===== src/rtl/instr_loader.sv =====
// UART boot loader: parses A5 | count_hi | count_lo | words | xor and writes
// big-endian instruction words into RAM while holding the CPU in reset.
module instr_loader #(
    parameter int TIMEOUT = 1000000
) (
    input  logic        clk,
    input  logic        rst_n,
    input  logic [7:0]  rx_data,
    input  logic        rx_valid,
    output logic        we,
    output logic [9:0]  waddr,
    output logic [31:0] wdata,
    output logic        cpu_hold,
    output logic        busy,
    output logic        done,
    output logic        err
);

    typedef enum logic [2:0] {
        IDLE,
        CNT_HI,
        CNT_LO,
        DATA,
        CSUM
    } state_t;

    localparam logic [31:0] TLIM = 32'(TIMEOUT - 1);

    state_t      state;
    logic [7:0]  cnt_hi;
    logic [7:0]  acc;
    logic [23:0] word;
    logic [1:0]  lane;
    logic [9:0]  idx;
    logic [9:0]  last_idx;
    logic [31:0] tcnt;

    logic [15:0] cnt_full;
    logic [9:0]  cnt_low;
    logic        cnt_bad;

    assign cnt_full = {cnt_hi, rx_data};
    assign cnt_low  = {cnt_hi[1:0], rx_data};
    assign cnt_bad  = (cnt_full == 16'd0) || (cnt_full > 16'd1024);
    assign busy     = (state != IDLE);

    always_ff @(posedge clk or negedge rst_n) begin
        if (!rst_n) begin
            state    <= IDLE;
            we       <= 1'b0;
            waddr    <= '0;
            wdata    <= '0;
            cpu_hold <= 1'b0;
            done     <= 1'b0;
            err      <= 1'b0;
            cnt_hi   <= '0;
            acc      <= '0;
            word     <= '0;
            lane     <= '0;
            idx      <= '0;
            last_idx <= '0;
            tcnt     <= '0;
        end else begin
            we <= 1'b0;
            if (rx_valid) begin
                // A byte always wins over a timeout expiring in the same cycle.
                tcnt <= '0;
                unique case (state)
                    IDLE: begin
                        if (rx_data == 8'hA5) begin
                            state    <= CNT_HI;
                            cpu_hold <= 1'b1;
                            done     <= 1'b0;
                            err      <= 1'b0;
                            acc      <= '0;
                            idx      <= '0;
                            lane     <= '0;
                        end
                    end
                    CNT_HI: begin
                        cnt_hi <= rx_data;
                        state  <= CNT_LO;
                    end
                    CNT_LO: begin
                        if (cnt_bad) begin
                            err   <= 1'b1;
                            state <= IDLE;
                        end else begin
                            last_idx <= cnt_low - 10'd1;
                            state    <= DATA;
                        end
                    end
                    DATA: begin
                        acc  <= acc ^ rx_data;
                        lane <= lane + 2'd1;
                        word <= {word[15:0], rx_data};
                        if (lane == 2'd3) begin
                            we    <= 1'b1;
                            waddr <= idx;
                            wdata <= {word, rx_data};
                            idx   <= idx + 10'd1;
                            // Move on now so a byte in the we cycle is the checksum.
                            if (idx == last_idx) begin
                                state <= CSUM;
                            end
                        end
                    end
                    CSUM: begin
                        if (rx_data == acc) begin
                            done     <= 1'b1;
                            cpu_hold <= 1'b0;
                        end else begin
                            err <= 1'b1;
                        end
                        state <= IDLE;
                    end
                    default: state <= IDLE;
                endcase
            end else if (state != IDLE) begin
                if (tcnt == TLIM) begin
                    err   <= 1'b1;
                    state <= IDLE;
                    tcnt  <= '0;
                end else begin
                    tcnt <= tcnt + 32'd1;
                end
            end
        end
    end

endmodule


===== config.mk =====
export PLATFORM = asap7
export DESIGN_NAME = instr_loader
export DESIGN_NICKNAME = d
export VERILOG_FILES = /design/src/rtl/instr_loader.sv
export SDC_FILE = /design/constraint.sdc
export NUM_CORES = 1
export LEC_CHECK = 0
export ABC_CLOCK_PERIOD_IN_PS = 580
export BUFFER_PORTS_ARGS = -buffer_cell BUFx4_ASAP7_75t_R
export CORE_ASPECT_RATIO = 0.7
export CORE_MARGIN = 0.5
export CORE_UTILIZATION = 61
export CORNER = WC
export DETAILED_ROUTE_END_ITERATION = 10
export PLACE_DENSITY = 0.82
export SYNTH_ARGS = -nofsm -noshare
export SYNTH_HDL_FRONTEND = slang
export SYNTH_SLANG_ARGS = --single-unit

===== constraint.sdc =====
# times in ps, capacitances in fF
create_clock -name clk -period 580 [get_ports clk]
set_input_delay 116 -clock clk [delete_from_list [all_inputs] [get_ports clk]]
set_output_delay 116 -clock clk [all_outputs]
set_load 2 [all_outputs]

===== asap7_excerpts/config.mk =====
# Some lines of asap7/config.mk
# The design's config.mk overrides what is set with ?=.
export DONT_USE_CELLS          = *x1p*_ASAP7* *xp*_ASAP7*
export DONT_USE_CELLS          += SDF* ICG*
export IO_PLACER_H             ?= M4
export IO_PLACER_V             ?= M5
export MIN_ROUTING_LAYER       ?= M2
export MIN_CLK_ROUTING_LAYER   ?= M4
export MAX_ROUTING_LAYER       ?= M7

===== asap7_excerpts/tech.lef =====
# Some lines of asap7/lef/asap7_tech_1x_201209.lef
LAYER M2
  TYPE ROUTING ;
  DIRECTION HORIZONTAL ;
  WIDTH 0.018 ;
  PITCH 0.045 0.036 ;
END M2
LAYER M3
  TYPE ROUTING ;
  DIRECTION VERTICAL ;
  PITCH 0.036 ;
  WIDTH 0.018 ;
END M3
LAYER M4
  TYPE ROUTING ;
  DIRECTION HORIZONTAL ;
  PITCH 0.048 ;
  WIDTH 0.024 ;
END M4
LAYER M5
  TYPE ROUTING ;
  DIRECTION VERTICAL ;
  PITCH 0.048 ;
  WIDTH 0.024 ;
END M5
LAYER M6
  TYPE ROUTING ;
  DIRECTION HORIZONTAL ;
  PITCH 0.064 ;
  WIDTH 0.032 ;
END M6
LAYER M7
  TYPE ROUTING ;
  DIRECTION VERTICAL ;
  PITCH 0.064 ;
  WIDTH 0.032 ;
  TYPE ROUTING ;
  DIRECTION VERTICAL ;
END M7
# Some lines of asap7/lef/asap7sc7p5t_28_R_1x_220121a.lef
SITE asap7sc7p5t
  CLASS CORE ;
  SIZE 0.054 BY 0.270 ;
END asap7sc7p5t

===== asap7_excerpts/setRC.tcl =====
# Some lines of asap7/setRC.tcl
# kohm/um and fF/um, for estimates until the routed wires are extracted.
set_layer_rc -layer M2 -resistance 4.62311E-02 -capacitance 1.84542E-01
set_layer_rc -layer M3 -resistance 3.63251E-02 -capacitance 1.53955E-01
set_layer_rc -layer M4 -resistance 2.03083E-02 -capacitance 1.89434E-01
set_layer_rc -layer M5 -resistance 1.93005E-02 -capacitance 1.71593E-01
set_layer_rc -layer M6 -resistance 1.18619E-02 -capacitance 1.76146E-01
set_layer_rc -layer M7 -resistance 1.25311E-02 -capacitance 1.47030E-01
set_wire_rc -signal -resistance 3.23151E-02 -capacitance 1.73323E-01
set_wire_rc -clock -resistance 5.13971E-02 -capacitance 1.44549E-01

===== asap7_excerpts/cells.lib =====
/* Parts of the Liberty data used for synthesis and timing (excerpt, values as in the source). It
   holds, for a selection of cell families, the type with the most instances after synthesis of run
   1. It also covers part of the worst setup path after layout of run 1. Delay tables are given for
   some arcs of that path. Of an arc's conditions, only those that set its delay on the path are
   kept. The other tables are samples, cut to their first index points. All files have the units and
   conditions of the first. Other cells, attributes and tables are omitted. */
/* asap7/lib/NLDM/asap7sc7p5t_INVBUF_RVT_SS_nldm_220122.lib.gz */
library (asap7sc7p5t_INVBUF_RVT_SS_nldm_211120) {
  delay_model : table_lookup;
  capacitive_load_unit (1,ff);
  leakage_power_unit : "1pW";
  time_unit : "1ps";
  voltage_unit : "1V";
  nom_temperature : 100;
  nom_voltage : 0.63;
  operating_conditions (PVT_0P63V_100C) {
    process : 1;
    temperature : 100;
    voltage : 0.63;
  }
  cell (INVx1_ASAP7_75t_R) {
    area : 0.04374;
    leakage_power () {
      value : 707.158;
    }
    pin (Y) {
      direction : output;
      function : "!A";
    }
    pin (A) {
      direction : input;
      capacitance : 0.578766;
    }
  }
}
/* asap7/lib/NLDM/asap7sc7p5t_OA_RVT_SS_nldm_211120.lib.gz */
library (asap7sc7p5t_OA_RVT_SS_nldm_211120) {
  cell (OA21x2_ASAP7_75t_R) {
    area : 0.10206;
    leakage_power () {
      value : 2495.68;
    }
    pin (Y) {
      direction : output;
      function : "(A1 * B) + (A2 * B)";
    }
    pin (A1) {
      direction : input;
      capacitance : 0.513005;
    }
    pin (A2) {
      direction : input;
      capacitance : 0.542924;
    }
    pin (B) {
      direction : input;
      capacitance : 0.531608;
    }
  }
}
/* asap7/lib/NLDM/asap7sc7p5t_SEQ_RVT_SS_nldm_220123.lib */
library (asap7sc7p5t_SEQ_RVT_SS_nldm_220123) {
  lu_table_template (delay_template_7x7) {
    variable_1 : input_net_transition;
    variable_2 : total_output_net_capacitance;
  }
  power_lut_template (passive_power_template_7x1) {
    variable_1 : input_transition_time;
  }
  cell (DFFASRHQNx1_ASAP7_75t_R) {
    area : 0.37908;
    leakage_power () {
      value : 4004.39;
    }
    pin (QN) {
      direction : output;
      function : "IQN";
      timing () {
        related_pin : "CLK";
        timing_sense : non_unate;
        timing_type : rising_edge;
        cell_fall (delay_template_7x7) {
          index_1 ("5, 10, 20, 40, 80, 160, 320");
          index_2 ("0.72, 1.44, 2.88, 5.76, 11.52, 23.04, 46.08");
          values ( \
            "80.3453, 89.6984, 103.894, 124.444, 157.11, 215.258, 327.35", \
            "82.1774, 91.5516, 105.75, 126.286, 158.988, 217.08, 329.112", \
            "85.879, 95.2297, 109.433, 129.978, 162.66, 220.817, 332.963", \
            "92.7843, 102.134, 116.347, 136.878, 169.595, 227.733, 339.94", \
            "103.8, 113.186, 127.4, 147.952, 180.674, 238.76, 350.848", \
            "119.48, 128.851, 143.06, 163.615, 196.357, 254.443, 366.515", \
            "141.763, 151.05, 165.217, 185.76, 218.484, 276.574, 388.898" \
          );
        }
      }
    }
    pin (CLK) {
      direction : input;
      capacitance : 0.433982;
      internal_power () {
        when : "(!D * !RESETN * !SETN * !QN)";
        rise_power (passive_power_template_7x1) {
          index_1 ("5, 10");
          values ( \
            "0.212268, 0.210696" \
          );
        }
      }
    }
    pin (D) {
      direction : input;
      capacitance : 0.527811;
    }
    pin (RESETN) {
      direction : input;
      capacitance : 0.704025;
    }
    pin (SETN) {
      direction : input;
      capacitance : 1.02641;
    }
    ff (IQN,IQNN) {
      clear : "!SETN";
      clocked_on : "CLK";
      next_state : "!D";
      preset : "!RESETN";
    }
  }
}
/* asap7/lib/NLDM/asap7sc7p5t_SIMPLE_RVT_SS_nldm_211120.lib.gz */
library (asap7sc7p5t_SIMPLE_RVT_SS_nldm_211120) {
  lu_table_template (delay_template_7x7_x1) {
    variable_1 : input_net_transition;
    variable_2 : total_output_net_capacitance;
  }
  power_lut_template (power_template_7x7_x1) {
    variable_1 : input_transition_time;
    variable_2 : total_output_net_capacitance;
  }
  cell (NAND2x1_ASAP7_75t_R) {
    area : 0.08748;
    leakage_power () {
      value : 1019.9;
    }
    pin (Y) {
      direction : output;
      function : "(!A) + (!B)";
      internal_power () {
        related_pin : "B";
        rise_power (power_template_7x7_x1) {
          index_1 ("5, 10");
          index_2 ("0.72, 1.44");
          values ( \
            "0.154834, 0.159677", \
            "0.148475, 0.154539" \
          );
        }
      }
    }
    pin (A) {
      direction : input;
      capacitance : 0.924899;
    }
    pin (B) {
      direction : input;
      capacitance : 0.924444;
    }
  }
  cell (OR3x1_ASAP7_75t_R) {
    area : 0.08748;
    pin (Y) {
      direction : output;
      function : "(A) + (B) + (C)";
      timing () {
        related_pin : "C";
        timing_sense : positive_unate;
        timing_type : combinational;
        cell_fall (delay_template_7x7_x1) {
          index_1 ("5, 10, 20, 40, 80, 160, 320");
          index_2 ("0.72, 1.44, 2.88, 5.76, 11.52, 23.04, 46.08");
          values ( \
            "43.1336, 48.6578, 57.6897, 73.1781, 101.795, 157.706, 269.092", \
            "44.2832, 49.8127, 58.8612, 74.3498, 102.966, 158.86, 270.26", \
            "46.2898, 51.8108, 60.8392, 76.32, 104.954, 160.882, 272.265", \
            "49.9615, 55.4759, 64.4735, 79.9924, 108.598, 164.506, 275.89", \
            "55.8616, 61.5917, 70.8082, 86.4769, 115.17, 171.063, 282.463", \
            "63.9555, 70.0792, 79.7669, 95.8531, 124.937, 181.136, 292.48", \
            "75.9836, 82.5547, 92.858, 109.67, 139.301, 195.703, 307.468" \
          );
        }
      }
    }
    pin (A) {
      direction : input;
      capacitance : 0.549179;
    }
    pin (B) {
      direction : input;
      capacitance : 0.510903;
    }
    pin (C) {
      direction : input;
      capacitance : 0.511424;
    }
  }
  cell (XOR2x2_ASAP7_75t_R) {
    area : 0.16038;
    pin (Y) {
      direction : output;
      function : "(A * !B) + (!A * B)";
      timing () {
        related_pin : "B";
        timing_sense : negative_unate;
        timing_type : combinational;
        when : "A";
        cell_rise (delay_template_7x7_x1) {
          index_1 ("5, 10, 20, 40, 80, 160, 320");
          index_2 ("1.44, 2.88, 5.76, 11.52, 23.04, 46.08, 92.16");
          values ( \
            "48.0497, 54.0224, 64.3337, 83.3886, 120.534, 194.388, 341.919", \
            "49.7618, 55.7399, 66.0487, 85.1053, 122.241, 196.098, 343.629", \
            "53.2917, 59.2748, 69.5745, 88.6406, 125.774, 199.636, 347.158", \
            "59.9333, 65.8999, 76.2168, 95.2754, 132.416, 206.286, 353.81", \
            "69.838, 75.7896, 86.1243, 105.15, 142.285, 216.159, 363.678", \
            "83.8464, 89.8655, 100.182, 119.226, 156.364, 230.307, 377.755", \
            "102.934, 108.948, 119.326, 138.453, 175.631, 249.431, 397.015" \
          );
        }
      }
    }
    pin (A) {
      direction : input;
      capacitance : 0.847255;
    }
    pin (B) {
      direction : input;
      capacitance : 0.901156;
    }
  }
}

# After elaboration in Yosys (flattened, before gate mapping)
# Index checks and enable logic that the tools add are counted.
[totals]
reg_bits = 143
[op_classes]
addsub = 4
order_cmp = 1
n_eq_ne = 18
muxes = 33
n_bitwise = 2
reduce_logical = 17
[ops]
columns = ["operator", "count"]
rows = [
  ["32-bit two-way mux", 3],
  ["32-bit by 1-bit adder with 32-bit output, second input constant", 1],
  ["32-bit by 20-bit == test with 1-bit output, second input constant", 1],
  ["10-bit two-way mux", 2],
  ["10-bit case mux with 2 select lines", 1],
  ["3-bit two-way mux", 6],
  ["16-bit by 11-bit > comparator with 1-bit output, second input constant", 1],
  ["16-bit zero test", 1],
  ["8-bit case mux with 2 select lines", 1],
  ["3-bit != test, second input constant", 5],
  ["1-bit two-way mux", 12],
  ["3-bit case mux with 4 select lines", 1],
  ["10-bit by 1-bit adder with 10-bit output, second input constant", 1],
  ["10-bit == test", 1],
  ["10-bit by 1-bit subtractor with 10-bit output, second input constant", 1],
  ["3-bit AND reduction", 3],
  ["8-bit == test", 1],
  ["8-bit == test, second input constant", 1],
  ["8-bit two-way mux", 1],
  ["4-bit AND reduction", 2],
  ["2-bit nonzero test", 4],
  ["8-bit bitwise XOR", 1],
  ["3-bit by 2-bit == test with 1-bit output, second input constant", 2],
  ["2-bit != test, second input constant", 3],
  ["other kinds (16)", 19],
]

# Longest topological paths before layout
# Gate-level depths: netlist of run 1.
[depth]
ltp_word = 5
mapped_depth = 9
ltp_nobuf = 6

# Least setup slack after synthesis of run 1
# OpenSTA, ideal clock, no wires.
[synth_path]
path_kind = "input-to-reg"
start = "input port rx_data[2]"
end = "register last_idx[1]"
setup_time_ps = 34.0
t_arrival_ps = 516.8
required_ps = 546.0
slack_ps = 29.2
cell_stages = 8
path_cell_list = "BUFx3 -> OR5x1 -> OR5x1 -> OR3x1 -> AO21x2 -> BUFx6f -> NAND2x1 -> OA21x2"
[synth_via]
elab_chain_cells = 4
word_cells_on_any_way = 5
cone_classes = "order compare: 1; bitwise: 1; reduce/logical: 3"
[synth_rtl]
columns = ["element", "line", "rtl"]
rows = [
  ["from (decl)", "8", "input logic [7:0] rx_data,"],
  ["16-bit by 11-bit > comparator with 1-bit output / 16-bit zero test (equally long branches)", "44", "assign cnt_bad = (cnt_full == 16'd0) || (cnt_full > 16'd1024);"],
  ["1-bit logical OR (*)", "44", ""],
  ["1-bit NOT (no source line) (*)", "-", ""],
  ["3-bit AND reduction (no source line) (*)", "-", ""],
  ["to (signal assigned)", "89", "last_idx <= cnt_low - 10'd1;"],
  ["to (decl)", "35", "logic [9:0] last_idx;"],
]
# Every way passes the cells marked *; elsewhere a longest branch is shown, timed or not.
# A chain may end at the register's enable or synchronous reset.

# Worst setup path in the final report of run 1
[layout_path]
start = "register tcnt[8]"
end = "register tcnt[28]"
[layout_via]
elab_chain_cells = 4
word_cells_on_any_way = 5
cone_classes = "add/sub: 1; eq/ne: 1; mux: 3"
[layout_rtl]
columns = ["element", "line", "rtl"]
rows = [
  ["from (decl)", "36", "logic [31:0] tcnt;"],
  ["from (signal assigned)", "125", "tcnt <= tcnt + 32'd1;"],
  ["32-bit by 1-bit adder with 32-bit output / 32-bit by 20-bit == test with 1-bit output (equally long branches)", "125, 120", ""],
  ["32-bit two-way mux (*)", "120", "if (tcnt == TLIM) begin"],
  ["32-bit two-way mux (*)", "119", "end else if (state != IDLE) begin"],
  ["32-bit two-way mux (*)", "65", "if (rx_valid) begin"],
]
# Every way passes the cells marked *; elsewhere a longest branch is shown, timed or not. The select of a mux whose other input is x is not followed.

# Use of the excerpt's cells after synthesis of run 1
[synth_cell_usage]
columns = ["cell_type", "count", "area_um2"]
rows = [
  ["DFFASRHQNx1", 143, 54.208],
  ["INVx1", 77, 3.368],
  ["NAND2x1", 54, 4.724],
  ["OA21x2", 46, 4.695],
  ["OR3x1", 31, 2.712],
  ["XOR2x2", 28, 4.491],
  ["other types (24)", 311, 30.793],
  ["total", 690, 104.991],
]

# Cell delays on the worst setup path of the routed design of run 1
# Extracted parasitics: loads include the wires, and delays are computed at the effective capacitance, not at the whole load.
[layout_path_start]
path_kind = "reg-to-reg"
launch_clock_arrival_ps = 123.3
[layout_path_arcs]
columns = ["cell_type", "pins", "edge_in_out", "wire_delay_in_ps", "input_slew_ps", "output_load_fF", "cell_delay_ps", "t_out_ps"]
rows = [
  ["DFFASRHQNx1", "CLK -> QN", "rise -> fall", 0.0, 23.4, 3.48, 114.7, 238.0],
  ["OR5x1", "C -> Y", "fall -> fall", 0.3, 67.1, 2.95, 96.5, 334.8],
  ["OR5x1", "C -> Y", "fall -> fall", 0.4, 50.6, 1.36, 81.5, 416.6],
  ["OR3x1", "C -> Y", "fall -> fall", 0.2, 33.3, 4.21, 70.1, 486.9],
  ["OR3x1", "B -> Y", "fall -> fall", 0.7, 56.2, 2.24, 63.6, 551.1],
  ["XOR2x2", "B -> Y", "fall -> rise", 0.3, 35.6, 0.71, 55.4, 606.8],
  ["AND2x2", "B -> Y", "rise -> rise", 0.1, 15.4, 0.61, 28.1, 635.0],
]
[layout_path_end]
t_arrival_ps = 635.0
required_ps = 671.4
slack_ps = 36.4

==> results of run 1 <==
-- cell usage after synthesis (23+ instances only) --
master,number,area [µm²]
XOR2x2,28,4.491
NAND2x1,54,4.724
INVx1,77,3.368
AO21x1,40,3.499
OR3x1,31,2.712
AND3x1,34,2.974
BUFx2,38,2.770
NOR2x1,25,2.187
OAI21x1,23,2.683
AND2x2,43,3.762
OA21x2,46,4.695
DFFASRHQNx1,143,54.21
-- flip-flops by register name, summed over array words and instances, names as in the netlist --
signal    flops
waddr        10
idx          10
tcnt         32
word         24
acc           8
state         3
last_idx     10
cpu_hold      1
we            1
cnt_hi        8
wdata        32
done          1
err           1
lane          2
-- worst paths after layout --
| check | depth (start not counted) | from | endpoint |
|---|---|---|---|
| min reg2reg | 1 | lane[1] | lane[1] |
| max reg2reg | 6 | tcnt[8] | tcnt[28] |
| max | 6 | tcnt[8] | tcnt[28] |
| min in group clk | 2 | rx_valid | tcnt[26] |
| min | 1 | rst_n | idx[8] |
| max in group asynchronous | 2 | rst_n | tcnt[11] |
-- cell families (layout without fill, tap and decap cells) --
group | count (synthesis) | count (layout) | share of synthesized area
buf+inv | 120 | 195 | 0.06374
other cells | 1 | 143 | 0.0004166
compound gates | 143 | 143 | 0.1457
simple gates | 242 | 242 | 0.2112
flops | 143 | 143 | 0.5163
xor+xnor | 41 | 41 | 0.06263
-- stage by stage --
stage	power, µW	setup slack [ps]	utilization
after global routing	981.3	25.54	0.7361
final	950.9	36.43	0.7361
after global placement	731.2	13.61	0.7028
after CTS	952.2	39.48	0.7361
after floorplan	645.4	29.19	-
after detailed placement	740.5	3.950	0.7028
-- power groups by stage --
| stage | clock network [µW] | registers [µW] | logic, µW |
|---|---|---|---|
| floorplan | 0 | 385 | 261 |
| global placement | 0 | 395 | 336 |
| detailed placement | 0 | 397 | 343 |
| CTS | 214 | 393 | 345 |
| global route | 222 | 398 | 361 |
| finish | 213 | 393 | 345 |
-- cell usage in the layout, fill, tap and decap left out, types with 2 or more instances in the layout --
cell / count
AO21x1: 40
INVx3: 4
CKINVDCx5p33: 3
AOI211x1: 3
OR5x1: 9
INVx4: 3
INVx5: 3
AND2x2: 43
BUFx2: 25
DFFASRHQNx1: 143
OA21x2: 46
BUFx6f: 4
TIEHIx1: 143
AOI21x1: 22
AND4x1: 13
NAND3x1: 3
AND5x1: 4
OAI21x1: 23
INVx1: 76
XNOR2x2: 13
OA211x2: 4
AOI22x1: 2
BUFx10: 17
AND3x1: 34
NOR2x1: 25
AO31x2: 2
BUFx4: 57
OR2x2: 15
OR4x1: 10
XOR2x2: 28
OR3x1: 31
NAND2x1: 54
-- cell type report --
type                            count  area (µm²)  share of cell area
Tap cell                           80       2.333             0.01880
Timing Repair Buffer               86       8.209             0.06617
Multi-Input combinational cell    426       44.05              0.3550
Sequential cell                   143       54.21              0.4369
Inverter                           77       3.397             0.02738
Tie cell                          143       6.255             0.05042
Clock inverter                     13       1.866             0.01504
Clock buffer                       19       3.747             0.03020
-- per-layer routing --
| layer | GRT usage | share of wire | vias up |
|---|---|---|---|
| M7 | 0 | 0 | - |
| M6 | 0 | 0 | 0 |
| M5 | 0.02043 | 0.014 | 0 |
| M4 | 0.03632 | 0.13 | 43 |
| M3 | 0.2369 | 0.51 | 502 |
| M2 | 0.2970 | 0.35 | 3811 |
| M1 | - | - | 2533 |
-- worst max-delay path: cells and delay by family (launching register included) --
kind          cells  cell delay (ps)
flops             1              115
xor+xnor          1               55
simple gates      5              340
==> flow_summary.ini, run 1 <==
[power_and_ir_drop]
sw_frac_of_total = 0.3296
p_leak_uw = 1.220
cellPowerDensity_nw_per_um2 = 7664
ir_drop_v = 0.004592
p_sw_uw = 313.4
clockPowerShare = 0.224
internal_power_uw = 636.2
seq_power_share = 0.413
pwr-share-comb = 0.363

[clocking]
cts.clk_slew.worst_paths_ps = 24
cts-root-buf = BUFx4
cts_tree = done
cts_resized = 0
worstSkewPairLatency_ps = 124
cts.sinks = 143
cts-htree-levels = 4
post-cts-setup-buffers = 0
cts_hold_buf = 0
numCtsBuffers = 17
cts_buffer_depth = 2

[critical_path]
max_stage_delay_ps = 115
arrival_ps = 635
crit_chain = OR5x1 -> OR5x1 -> OR3x1 -> OR3x1 -> XOR2x2 -> AND2x2
cp-end-kind = flip-flop
crit_slowest_cell = DFFASRHQNx1
r2r_slack_ps = 36
worst_setup_path_start_kind = flip-flop
worstPathRequired_ps = 671
crit_type = flip-flop to flip-flop
crit_fanout = 5

[synthesis]
syn_inst = 690
syn_area_per_cell_um2 = 0.1522
yosysSeqAreaShare = 0.5163
ys_types = 30
ys_ff_latch = 143
synth.yosys.warnings = 1
async_flop_share = 1.000
synth-main-ff-cell = DFFASRHQNx1
netlist_area_um2 = 105.0

[global_routing]
grt_pass1_wl_um = 3139
grtUsageTotal = 0.1191
grt_pass1_vias = 6517
grt_overflow = 0
grt_max_degree = 90

[route]
vias = 6889
drtIter0Drc = 176
m2_length_um = 659
post_drt_wl_per_cell_um = 1.900
totalWireLength_um = 1875
drtPass1Iterations = 4
wl_m4_um = 237
avgViaCountPerCell = 6.980
antenna_left = 0
drc = 0
dr_wl_m3_um = 952

[placed_design]
portBuffers = 57
dp.cells = 955
placed_cell_area_um2 = 118.4
hpwl_um = 1350
gp_congestion = 0.5672

[layout]
syn2layout_area_growth_pct = 18.16
final_cells = 987
nets = 905
drive_gt1_frac = 0.2988
num_antenna_cells = 0
fill_cells = 826
final_cell_area_um2 = 124.1

[sta]
worst_clock_skew_ps = 7.963
fmax_mhz = 1840
maxSlewViolCount = 0
fin_tns_setup_ps = 0
slew_headroom = 0.1046
period_share = 0.9372
worst_slew_pin_slew_ps = 286.5
min_period_ps = 543.6
holdWs_ps = 2.802
rsz0062_at_grt = false
finalHoldViolCount = 0
finalSetupViolCount = 0

[floorplan]
initial_core_util = 0.6229
rows = 40
die_w_um = 16.68
die_area_um2 = 199.8
coreArea_um2 = 168.5
die_h_um = 11.98
io-pin-count = 58

[min_path]
hp-class = input pin to asynchronous set/reset pin

[job]
drv_cap = 0

[status]
status = finished clean
Power figures use the tool's default switching activity.
==> run 2, diff against run 1 <==
- CORE_UTILIZATION: 61 -> 62
- CTS_BUF_LIST: default -> BUFx8_ASAP7_75t_R
- PLACE_DENSITY: 0.82 -> 0.83
==> run 2 against run 1 <==
Register-to-register slack gained 3 ps. Setup slack better by 2.5 ps. Global-route usage increased by 0.075 points. Utilization down 0.062 points. Sequential share of layout area up 0.34 points. Die area decreased by 1.5%. Clock power down 12%. Flip-flop and latch count unchanged. Largest cell class unchanged. Highest routed layer unchanged.
==> flow_summary.ini, run 2 (synthesized netlist as in run 1, its figures left out) <==
[global_routing]
grt_pass1_vias = 6241
grt_max_degree = 73
grt_pass1_wl_um = 3024
grtUsageTotal = 0.1199
grt_overflow = 0

[clocking]
cts_hold_buf = 0
worstSkewPairLatency_ps = 92
cts_resized = 0
post-cts-setup-buffers = 0
cts.sinks = 143
cts-root-buf = BUFx8
cts_buffer_depth = 2
cts.clk_slew.worst_paths_ps = 26
numCtsBuffers = 17
cts_tree = done
cts-htree-levels = 4

[power_and_ir_drop]
internal_power_uw = 614.5
pwr-share-comb = 0.376
seq_power_share = 0.422
p_sw_uw = 309.8
power_uw = 925.4
p_leak_uw = 1.201
clockPowerShare = 0.202
ir_drop_v = 0.003573
sw_frac_of_total = 0.3347
cellPowerDensity_nw_per_um2 = 7518

[sta]
worst_clock_skew_ps = 5.925
finalSetupViolCount = 0
finalHoldViolCount = 0
slew_headroom = 0.2202
fin_tns_setup_ps = 0
worst_slew_pin_slew_ps = 249.5
fmax_mhz = 1848
min_period_ps = 541.0
rsz0062_at_grt = false
period_share = 0.9328
maxSlewViolCount = 0

[critical_path]
crit_type = flip-flop to flip-flop
crit_fanout = 5
cp-end-kind = flip-flop
worstPathRequired_ps = 640
worst_setup_path_start_kind = flip-flop
arrival_ps = 602

[layout]
num_antenna_cells = 0
syn2layout_area_growth_pct = 17.25
mostFrequentLayoutCells = 143 x DFFASRHQNx1, 143 x TIEHIx1, 76 x INVx1, 56 x BUFx4, 54 x NAND2x1
top_regs = tcnt: 32 flops, wdata: 32 flops, word: 24 flops
nets = 905
drive_gt1_frac = 0.2988

[route]
antenna_left = 0
drtIter0Drc = 163
totalWireLength_um = 1848
m2_length_um = 666
drc = 0
vias = 6868
avgViaCountPerCell = 6.958
drtPass1Iterations = 4
dr_wl_m3_um = 917
wl_m4_um = 231
post_drt_wl_per_cell_um = 1.872

[placed_design]
hpwl_um = 1341
gp_congestion = 0.6038
portBuffers = 57

[floorplan]
die_w_um = 16.55
coreArea_um2 = 167.4
initial_core_util = 0.6273
die_h_um = 11.89
io-pin-count = 58
die_area_um2 = 196.8
rows = 40

[status]
status = finished clean

[min_path]
hp-class = input pin to asynchronous set/reset pin

[job]
drv_cap = 0
run 2: final timing paths:
path / start / to / slack, ps / cells past startpoint
max in group asynchronous: rst_n / last_idx[1] / 357 / 2
min in group clk: rx_valid / tcnt[26] / 64 / 2
max reg2reg: tcnt[10] / tcnt[27] / 39 / 7
max: tcnt[10] / tcnt[27] / 39 / 7
min reg2reg: lane[1] / lane[1] / 86 / 1
min: rst_n / wdata[23] / 42 / 1
run 2: critical path, cell delays in order (launching register included):
cell and delay (ps):
DFFASRHQNx1 111, OR5x1 93, OR5x1 80, OR3x1 74, BUFx2 52, OR2x2 41, NAND2x1 16, AND3x1 40
run 2: power groups by stage:
| stage | registers (µW) | clock network (µW) | logic (µW) |
|---|---|---|---|
| 3_5_place_dp | 395 | 0 | 347 |
| 5_1_grt | 396 | 196 | 364 |
| 2_1_floorplan | 385 | 0 | 261 |
| 4_1_cts | 390 | 188 | 349 |
| 6_report | 390 | 187 | 348 |
| 3_3_place_gp | 393 | 0 | 340 |
run 2: per-layer routing:
layer  part of all wire  GRT usage
M2                 0.36     0.2937
M3                 0.50     0.2349
M4                 0.13    0.03986
M5                0.017    0.02533
M6                    0          0
M7                    0          0
run 2: layout make-up:
cell class	instances	area, µm²
clock buffer	18	3.149
tap	80	2.333
clock inverter	14	1.545
fill	808	44.28
multi-input combinational	426	44.05
timing repair buffer	86	8.165
sequential	143	54.21
inverter	77	3.397
tie	143	6.255
run 2: metrics by stage:
stage,util,cells,worst slack [ps],hold slack [ps],area (µm²)
after floorplan,-,832,29.19,77.77,111.2
after global placement,0.7074,955,10.58,80.09,118.4
after detailed placement,0.7074,955,3.524,85.24,118.4
after CTS,0.7355,987,44.10,46.91,123.1
after global routing,0.7355,987,27.22,42.21,123.1
final,0.7355,987,38.96,42.21,123.1
